`src/rtl/mgt_01_booth_multiplier_pkg.sv`:
```
// -----------------------------------------------------------------------------
// mgt_01_booth_multiplier_pkg
// Shared types for the MicroGT-01 iterative Booth radix-4 multiplier:
//   mul_ops_e   - RV32M multiply flavour (low half, or high half with a
//                 given signedness of rs1/rs2)
//   fu_state_e  - functional-unit occupancy reported to the issue logic
//   mul_state_e - multiplier control FSM states
//   iter_f      - number of radix-4 recode steps for a given XLEN
// -----------------------------------------------------------------------------
package mgt_01_booth_multiplier_pkg;

    typedef enum logic [1:0] {
        MUL_    = 2'd0,
        MULH_   = 2'd1,
        MULHSU_ = 2'd2,
        MULHU_  = 2'd3
    } mul_ops_e;

    typedef enum logic {
        FREE = 1'b0,
        BUSY = 1'b1
    } fu_state_e;

    typedef enum logic [1:0] {
        IDLE    = 2'd0,
        COMPUTE = 2'd1,
        DONE    = 2'd2
    } mul_state_e;

    // Operands are extended to XLEN+2 bits, and each radix-4 step retires
    // two multiplier bits.
    function automatic int iter_f(input int xlen);
        return (xlen + 2) / 2;
    endfunction

endpackage

```
`src/rtl/mgt_01_booth_r4_step.sv`:
```
// -----------------------------------------------------------------------------
// mgt_01_booth_r4_step
// One combinational radix-4 Booth step: recode {a_i[1:0], l_i}, add the
// selected multiple of the multiplicand to the partial product, then
// arithmetic-shift {P, A, L} right by two bits.
//   p_i/p_o  XLEN+3  partial product (signed)
//   a_i/a_o  XLEN+2  multiplier / low product bits
//   l_i/l_o  1       previous multiplier bit
//   b_i      XLEN+2  extended multiplicand (signed)
// -----------------------------------------------------------------------------
module mgt_01_booth_r4_step #(
    parameter int XLEN = 32
) (
    input  logic [XLEN+2:0] p_i,
    input  logic [XLEN+1:0] a_i,
    input  logic            l_i,
    input  logic [XLEN+1:0] b_i,
    output logic [XLEN+2:0] p_o,
    output logic [XLEN+1:0] a_o,
    output logic            l_o
);

    logic [XLEN+2:0] b_x1;
    logic [XLEN+2:0] b_x2;
    logic [XLEN+2:0] sum;

    // |B| <= 2^XLEN, so both multiples fit in XLEN+3 signed bits.
    assign b_x1 = {b_i[XLEN+1], b_i};
    assign b_x2 = {b_i, 1'b0};

    always_comb begin
        sum = p_i;
        unique case ({a_i[1:0], l_i})
            3'b001, 3'b010: sum = p_i + b_x1;
            3'b011:         sum = p_i + b_x2;
            3'b100:         sum = p_i - b_x2;
            3'b101, 3'b110: sum = p_i - b_x1;
            default:        sum = p_i;
        endcase
    end

    assign p_o = {{2{sum[XLEN+2]}}, sum[XLEN+2:2]};
    assign a_o = {sum[1:0], a_i[XLEN+1:2]};
    assign l_o = a_i[1];

endmodule

```
`src/rtl/mgt_01_booth_multiplier.sv`:
```
// -----------------------------------------------------------------------------
// mgt_01_booth_multiplier
// Iterative Booth radix-4 multiplier, one operation in flight.
//   clk_i, rst_i (async, active high), clk_en_i (stall when low)
//   kill_i                     flush of the in-flight operation
//   valid_i/ready_o            request handshake
//   operation_i, operand_a_i, operand_b_i, tag_i
//   valid_o/ready_i            result handshake
//   result_o, tag_o            selected product half and its tag
//   fu_state_o                 FREE in IDLE, BUSY otherwise
//
// Handshake: a transfer happens on a rising edge where valid, ready and
// clk_en_i are all high; the producer holds its payload until then and
// valid_o/result_o/tag_o stay stable until the result is retired.
// kill_i (with clk_en_i) beats both accept and retire.
// -----------------------------------------------------------------------------
module mgt_01_booth_multiplier
    import mgt_01_booth_multiplier_pkg::*;
#(
    parameter int XLEN       = 32,
    parameter int TAG_W      = 4,
    parameter int EARLY_ZERO = 1
) (
    input  logic             clk_i,
    input  logic             rst_i,
    input  logic             clk_en_i,
    input  logic             kill_i,
    input  logic             valid_i,
    output logic             ready_o,
    input  mul_ops_e         operation_i,
    input  logic [XLEN-1:0]  operand_a_i,
    input  logic [XLEN-1:0]  operand_b_i,
    input  logic [TAG_W-1:0] tag_i,
    output logic             valid_o,
    input  logic             ready_i,
    output logic [XLEN-1:0]  result_o,
    output logic [TAG_W-1:0] tag_o,
    output fu_state_e        fu_state_o
);

    localparam int ITER  = iter_f(XLEN);
    localparam int CNT_W = $clog2(ITER + 1);

    mul_state_e       state_q;
    mul_ops_e         op_q;
    logic [XLEN+2:0]  p_q;
    logic [XLEN+1:0]  a_q;
    logic             l_q;
    logic [XLEN+1:0]  b_q;
    logic [CNT_W-1:0] cnt_q;
    logic [TAG_W-1:0] tag_pend_q;
    logic             valid_q;
    logic [XLEN-1:0]  result_q;
    logic [TAG_W-1:0] tag_q;

    logic [XLEN+2:0]    p_d;
    logic [XLEN+1:0]    a_d;
    logic               l_d;
    logic [XLEN+1:0]    a_ext;
    logic [XLEN+1:0]    b_ext;
    logic [2*XLEN+4:0]  prod;
    logic [XLEN-1:0]    result_d;
    logic               accept;
    logic               retire;
    logic               zero_fast;
    logic               unused_prod;

    mgt_01_booth_r4_step #(.XLEN(XLEN)) u_step (
        .p_i (p_q),
        .a_i (a_q),
        .l_i (l_q),
        .b_i (b_q),
        .p_o (p_d),
        .a_o (a_d),
        .l_o (l_d)
    );

    // Signedness comes entirely from operand extension: the Booth engine
    // always multiplies two signed XLEN+2-bit values.
    assign a_ext = (operation_i == MULHU_)
                 ? {2'b00, operand_a_i}
                 : {{2{operand_a_i[XLEN-1]}}, operand_a_i};
    assign b_ext = (operation_i == MULHSU_ || operation_i == MULHU_)
                 ? {2'b00, operand_b_i}
                 : {{2{operand_b_i[XLEN-1]}}, operand_b_i};

    assign zero_fast = (EARLY_ZERO != 0) &&
                       ((operand_a_i == '0) || (operand_b_i == '0));

    // Product after the final step; only the low 2*XLEN bits are meaningful.
    assign prod        = {p_d, a_d};
    assign result_d    = (op_q == MUL_) ? prod[XLEN-1:0] : prod[2*XLEN-1:XLEN];
    assign unused_prod = ^prod[2*XLEN+4:2*XLEN];

    assign ready_o = ((state_q == IDLE) || (state_q == DONE && ready_i)) && !kill_i;
    assign accept  = valid_i && ready_o && clk_en_i;
    assign retire  = valid_q && ready_i && clk_en_i;

    assign valid_o    = valid_q;
    assign result_o   = result_q;
    assign tag_o      = tag_q;
    assign fu_state_o = (state_q == IDLE) ? FREE : BUSY;

    always_ff @(posedge clk_i or posedge rst_i) begin
        if (rst_i) begin
            state_q    <= IDLE;
            op_q       <= MUL_;
            p_q        <= '0;
            a_q        <= '0;
            l_q        <= 1'b0;
            b_q        <= '0;
            cnt_q      <= '0;
            tag_pend_q <= '0;
            valid_q    <= 1'b0;
            result_q   <= '0;
            tag_q      <= '0;
        end else if (clk_en_i) begin
            if (kill_i) begin
                state_q <= IDLE;
                valid_q <= 1'b0;
            end else begin
                if (retire) begin
                    state_q <= IDLE;
                    valid_q <= 1'b0;
                end
                // accept only in IDLE/DONE, so it never collides with a step
                if (accept) begin
                    op_q       <= operation_i;
                    p_q        <= '0;
                    a_q        <= b_ext;
                    l_q        <= 1'b0;
                    b_q        <= a_ext;
                    cnt_q      <= '0;
                    tag_pend_q <= tag_i;
                    if (zero_fast) begin
                        state_q  <= DONE;
                        valid_q  <= 1'b1;
                        result_q <= '0;
                        tag_q    <= tag_i;
                    end else begin
                        state_q <= COMPUTE;
                    end
                end
                if (state_q == COMPUTE) begin
                    p_q   <= p_d;
                    a_q   <= a_d;
                    l_q   <= l_d;
                    cnt_q <= cnt_q + CNT_W'(1);
                    if (cnt_q == CNT_W'(ITER - 1)) begin
                        state_q  <= DONE;
                        valid_q  <= 1'b1;
                        result_q <= result_d;
                        tag_q    <= tag_pend_q;
                    end
                end
            end
        end
    end

endmodule

```
`config.mk`:
```
export PLATFORM = ihp-sg13g2
export DESIGN_NAME = mgt_01_booth_multiplier
export DESIGN_NICKNAME = d
export VERILOG_FILES = /design/src/rtl/mgt_01_booth_multiplier_pkg.sv /design/src/rtl/mgt_01_booth_r4_step.sv /design/src/rtl/mgt_01_booth_multiplier.sv
export SDC_FILE = /design/constraint.sdc
export NUM_CORES = 1
export LEC_CHECK = 0
export ABC_CLOCK_PERIOD_IN_PS = 4740
export BUFFER_PORTS_ARGS = -buffer_cell sg13g2_buf_2
export CAP_MARGIN = 5
export CORE_MARGIN = 20
export CORE_UTILIZATION = 60
export CTS_CLUSTER_DIAMETER = 150
export CTS_CLUSTER_SIZE = 6
export DETAILED_ROUTE_END_ITERATION = 8
export PLACE_DENSITY = 0.8
export REMOVE_ABC_BUFFERS = 1
export SLEW_MARGIN = 10
export SYNTH_ARGS = -nofsm -noshare
export SYNTH_HDL_FRONTEND = slang
export SYNTH_HIERARCHICAL = 1
export SYNTH_SLANG_ARGS = --single-unit
```
`constraint.sdc`:
```
create_clock -name clk_i -period 4.74 [get_ports clk_i]
set_input_delay 0 -clock clk_i [delete_from_list [all_inputs] [get_ports clk_i]]
set_output_delay 0 -clock clk_i [all_outputs]
set_load 0.01 [all_outputs]
```
# After elaboration in Yosys (flattened, before gate mapping)
# Cells that the tools add are included.
# classes
addsub	5
eq_ne	11
n_mux	33
n_bitwise	1
reduce_logical	20
# op_table
operator	count
$mux W32	5
$pmux W35 S4	1
$mux W34	4
$add A35 B35 Y35	2
$mux W35	2
$sub A35 B35 Y35	2
$logic_not A32 Y1	2
$mux W4	4
$mux W2	6
$mux W5	2
$eq A3 B3 Y1 const B	3
$mux W1	9
$eq A2 B2 Y1 const B	3
$eq A3 B2 Y1 const B	2
$logic_and A1 B1 Y1	6
$reduce_and A3 Y1	2
$add A5 B1 Y5 const B	1
$eq A5 B5 Y1 const B	1
$logic_not A2 Y1	2
$reduce_or A2 Y1	2
$eq A3 B1 Y1 const B	1
$logic_or A1 B1 Y1	3
$eq A2 B1 Y1 const B	1
$reduce_and A2 Y1	1
other kinds (3)	3
# word_totals
reg_bits	154
inputBits	76
out_inout_bits	39
word_cells	81

# Longest topological paths before layout
# depth
ltp_word	10
mapped_depth	28
depth_no_buf	23

# Cells and area by module
# The synthesis kept the hierarchy.
# modules_own_cells
module	n_inst	cells_each	area_each_um2	seq_area_each_um2
mgt_01_booth_multiplier	1	746	12958.4	7495.3
mgt_01_booth_r4_step	1	1209	11980.0	0.0

# Worst setup path after synthesis
# OpenSTA, ideal clock, no wires.
# synth_path
path_type	flip-flop to flip-flop
start	register b_q[1]
end	register result_q[31] (netlist: result_o[31])
setup_time_ns	0.126
t_arrival_ns	3.210
t_required_ns	4.614
setup_slack_ns	1.404
stages_incl_launch_ff	27
n_path_buf	3
synth_period_minus_slack_ns	3.336
path_cell_list	dfrbpq_1 -> buf_8 -> nor4_2 -> a22oi_1 -> xnor2_1 -> xnor2_1 -> nor4_1 -> nand2b_1 -> a221oi_1 -> buf_1 -> a221oi_1 -> or3_1 -> nand2_2 -> a221oi_1 -> buf_4 -> o21ai_1 -> a22oi_1 -> o21ai_1 -> a21o_1 -> nand3_1 -> xnor2_1 -> o21ai_1 -> xnor2_1 -> inv_1 -> o21ai_1 -> nand2_1 -> o21ai_1
# synth_via
elab_chain_len	5
word_cells_on_any_way	8
classes_between	add/sub (4); mux (4)
# synth_rtl
item	line_no	rtl
start, declared	mgt_01_booth_multiplier.sv:49	logic [XLEN+1:0] b_q;
start signal, assigned	mgt_01_booth_multiplier.sv:132	b_q <= a_ext;
$sub A35 B35 Y35 (tied with other cells)	mgt_01_booth_r4_step.sv:37	3'b101, 3'b110: sum = p_i - b_x1;
$pmux W35 S4 *	mgt_01_booth_r4_step.sv:33	unique case ({a_i[1:0], l_i})
named net p_d[29]	mgt_01_booth_multiplier.sv:56	logic [XLEN+2:0] p_d;
$mux W32 *	mgt_01_booth_multiplier.sv:92	assign result_d = (op_q == MUL_) ? prod[XLEN-1:0] : prod[2*XLEN-1:XLEN];
$mux W32 *	mgt_01_booth_multiplier.sv:149	if (cnt_q == CNT_W'(ITER - 1)) begin
$mux W32 *	mgt_01_booth_multiplier.sv:144	if (state_q == COMPUTE) begin
end signal, assigned	mgt_01_booth_multiplier.sv:152	result_q <= result_d;
end, declared	mgt_01_booth_multiplier.sv:53	logic [XLEN-1:0] result_q;
# Mark *: on every way through the listed nets, which the timed path passes. The rest lies on a longest branch.
# A chain may end at the register's enable or synchronous reset.

# Final worst setup path
# layout_path
start	register l_q
end	register result_q[31] (netlist: result_o[31])
# layout_via
elab_chain_len	6
word_cells_on_any_way	12
classes_between	eq/ne (6); mux (4); reduce/logical (2)
# layout_rtl
item	line_no	rtl
start, declared	mgt_01_booth_multiplier.sv:48	logic l_q;
start signal, assigned	mgt_01_booth_multiplier.sv:147	l_q <= l_d;
$eq A3 B3 Y1 (tied with other cells)	mgt_01_booth_r4_step.sv:33	
$reduce_or A2 Y1	mgt_01_booth_r4_step.sv:33	
$pmux W35 S4 *	mgt_01_booth_r4_step.sv:33	
named net p_d[29]	mgt_01_booth_multiplier.sv:56	
$mux W32 *	mgt_01_booth_multiplier.sv:92	
$mux W32 *	mgt_01_booth_multiplier.sv:149	
$mux W32 *	mgt_01_booth_multiplier.sv:144	
# Marks and branches as above.

==> metrics <==
outcome complete, but fails checks; failing checks fanout limit; Hold Crit Class input pin to flop; layout cell share with drive strength beyond 1 8.28%; Design Area, Final 28200 sq um; antenna violations before repair 0; # hold bufs at CTS 78; Seq cells post-synth 153; pwr/cell area 268 nW/um^2; fmax approximately 240 MHz; Setup crit start kind flop; grt Metal3 use between 20 and 25%; GRT Metal2 Usage between 30% and 40%; max-slew violation count 0; crit-path max FO 7; clock skew 0.0227 ns; GPL Wtd Cong 0.582; Post-CTS Setup Repair Bufs 0; vias in the first global route between 10000 and 15000; Yosys warnings 4; Critical Path RT 4.99 ns; largest family of logic cells by synthesized area simple AND/OR/NAND/NOR gates; DP Area 25400 sq um; CP arrival 4.49 ns; Overall Global Routing Usage 13.5%; vias per cell about 7.0; PostCTS Resize Cnt 0; commonest non-fill, non-tap cell in the layout o21ai_1; complex-gate fraction of the synthesized area between 20% and 30%; Setup crit end kind flop; drt first pass iters 7; FP Rows 53; gr busiest metal Metal2; nets@finish 2244; I/O pin count 115; tap cells 0; P&R area growth vs syn 13.2%; mux share of post-synthesis cell area roughly 3.5%; Tot Pwr 7.56 mW; Post-Synthesis Cell Area 24900 sq um; first-pass GRT wire length 94600 microns; Gate power share 48.2%; floorplan core area 40800 sq um; Clock Tree Buf Depth 3; most frequent cells in the layout 264 x o21ai_1, 212 x nand2_1, 190 x buf_1, 153 x dfrbpq_1, 137 x nor2_1; Die Area roughly 59000 sq um; DR iter-0 viols 1413; DRC Markers 0; CTS tree done; Die H 244 microns; mean post-synth cell area 12.8 sq um; final hold violations 0; RSZ-0062 raised after global routing no; # H-tree levels 5; Root Driver buf_8; post-synthesis xor/xnor area fraction 10.3%; GR Overflow Total 0; DRT antenna net count 0; # Max-Cap Violations 0; Final HPWL DP 45700 microns; Port-buffer cells roughly 110; Int Power around 4.6 mW; Max IR drop VDD 10400 uV; CP Class flop to flop; Rel. slew slack a little over two thirds; post-DR wirelength/cell 28.3 microns; Initial Util 61.2%; Sw Ratio roughly two fifths; n_diodes 0; cts bufs inserted 49; Setup Viol. Count Final 0; die width 244 microns; Clk pin slew, worst setup/hold paths 0.03 ns; Worst-Skew Late Latency 0.39 ns; Sequential Power Share 32.0%; largest net degree at the start of global routing 17; Vias 15100; Synth cell types 37; Least-Margin Pin Slew 0.736 ns; GRT Metal4 Usage 0.860%; clk sink count 153; Final Cycle Share between 80% and 90%; part of the power in the clock network between 10% and 20%; final WL 61600 microns; post-layout min period 4.24 ns; cells after synthesis roughly 2000; static leakage 974 nW; post-synthesis simple-gate area fraction 25.2%; max-fanout violation count 1; P_sw 2.96 mW; Seq/Total Area, Yosys 30.1%
critical path, stage by stage, from the launching register on:
cell	delay [ns]
dfrbpq_1	0.24
nor2_1	0.14
nand2_1	0.14
buf_1	0.19
o21ai_1	0.09
a221oi_1	0.33
a221oi_1	0.20
nand2b_1	0.16
a221oi_1	0.45
a221oi_1	0.23
or3_1	0.21
nand2_2	0.05
a221oi_1	0.17
o21ai_1	0.21
a22oi_1	0.18
o21ai_1	0.25
a21o_1	0.17
nand3_1	0.10
xnor2_1	0.12
o21ai_1	0.11
xnor2_1	0.11
inv_1	0.06
o21ai_1	0.09
nand2_1	0.07
o21ai_1	0.05
path summary, 6_finish.rpt:
| path | start | slack (ns) | cells past startpoint | to |
|---|---|---|---|---|
| min in group asynchronous | rst_i | 0.33 | 3 | tag_o[0] |
| setup reg to reg | l_q | 0.50 | 24 | result_o[31] |
| hold / removal | tag_i[0] | 0.19 | 4 | tag_pend_q[0] |
| max in group asynchronous | rst_i | 3.25 | 7 | result_o[16] |
| setup / recovery | l_q | 0.50 | 24 | result_o[31] |
| hold reg to reg | op_q[0] | 0.29 | 2 | op_q[0] |
power by group through the flow:
stage | combinational, mW | sequential, mW | clock (mW)
after floorplan | 2.52 | 2.47 | 0
after global placement | 3.38 | 2.41 | 0
after detailed placement | 3.47 | 2.42 | 0
after CTS | 3.55 | 2.41 | 1.49
after global routing | 4.00 | 2.45 | 1.56
final | 3.65 | 2.42 | 1.49
through the flow:
step	hold slack, ns	util [%]	setup WS (ns)	cells	setup TNS, ns
2_1_floorplan	0.0445	-	-0.469	1734	-12.91
3_3_place_gp	0.182	62.3	0.745	2039	0
3_5_place_dp	0.188	62.3	0.627	2039	0
4_1_cts	0.127	69.2	0.648	2173	0
5_1_grt	0.128	69.2	0.235	2173	0
6_report	0.188	69.2	0.495	2173	0
layout make-up:
cell class,count,area (sq um)
Multi-Input combinational cell,1459,14800
Fill cell,1964,12600
Sequential cell,153,7500
Timing Repair Buffer,383,3700
Clock buffer,49,1500
Inverter,122,664
Clock inverter,7,38.1
kinds of logic after synthesis:
logic type      Yosys count
buf+inv                 343
simple gates            718
xor+xnor                177
compound gates          516
flops                   153
mux                      48
sequential cells by signal, indices dropped and copies added, names as in the netlist:
name	count
valid_o	1
a_q	34
tag_o	4
b_q	33
l_q	1
state_q	2
tag_pend_q	4
result_o	32
op_q	2
p_q	35
cnt_q	5
metal layers:
metal | part of all wire [%] | wire length (microns)
Metal2 | 48 | 29500
Metal3 | 43 | 26600
Metal4 | 8.9 | 5480
Metal5 | 0.065 | 40
cells in the mapped netlist:
cell type  instances  area (sq um)
a21o_1            35           445
a21oi_1          121          1100
a21oi_2            2          29.0
a221oi_1          32           464
a22oi_1           62           673
and2_1            64           581
and3_1            14           178
and3_2             2          25.4
and4_1             9           131
buf_1            185          1340
buf_16             3           136
buf_2             15           136
buf_4              9           131
buf_8              9           212
dfrbpq_1         153          7500
inv_1            122           664
mux2_1            48           871
nand2_1          212          1540
nand2_2            2          21.8
nand2b_1          28           254
nand2b_2           1          14.5
nand3_1           81           735
nand3b_1          15           191
nand4_1           26           283
nor2_1           137           994
nor2_2             2          21.8
nor2b_1           20           181
nor3_1            33           299
nor3_2             1          16.3
nor4_1            27           294
nor4_2             6           131
o21ai_1          264          2400
or2_1             27           245
or3_1              9           114
or4_1              2          29.0
xnor2_1          135          1960
xor2_1            42           610
Power figures use the tool's default switching activity.
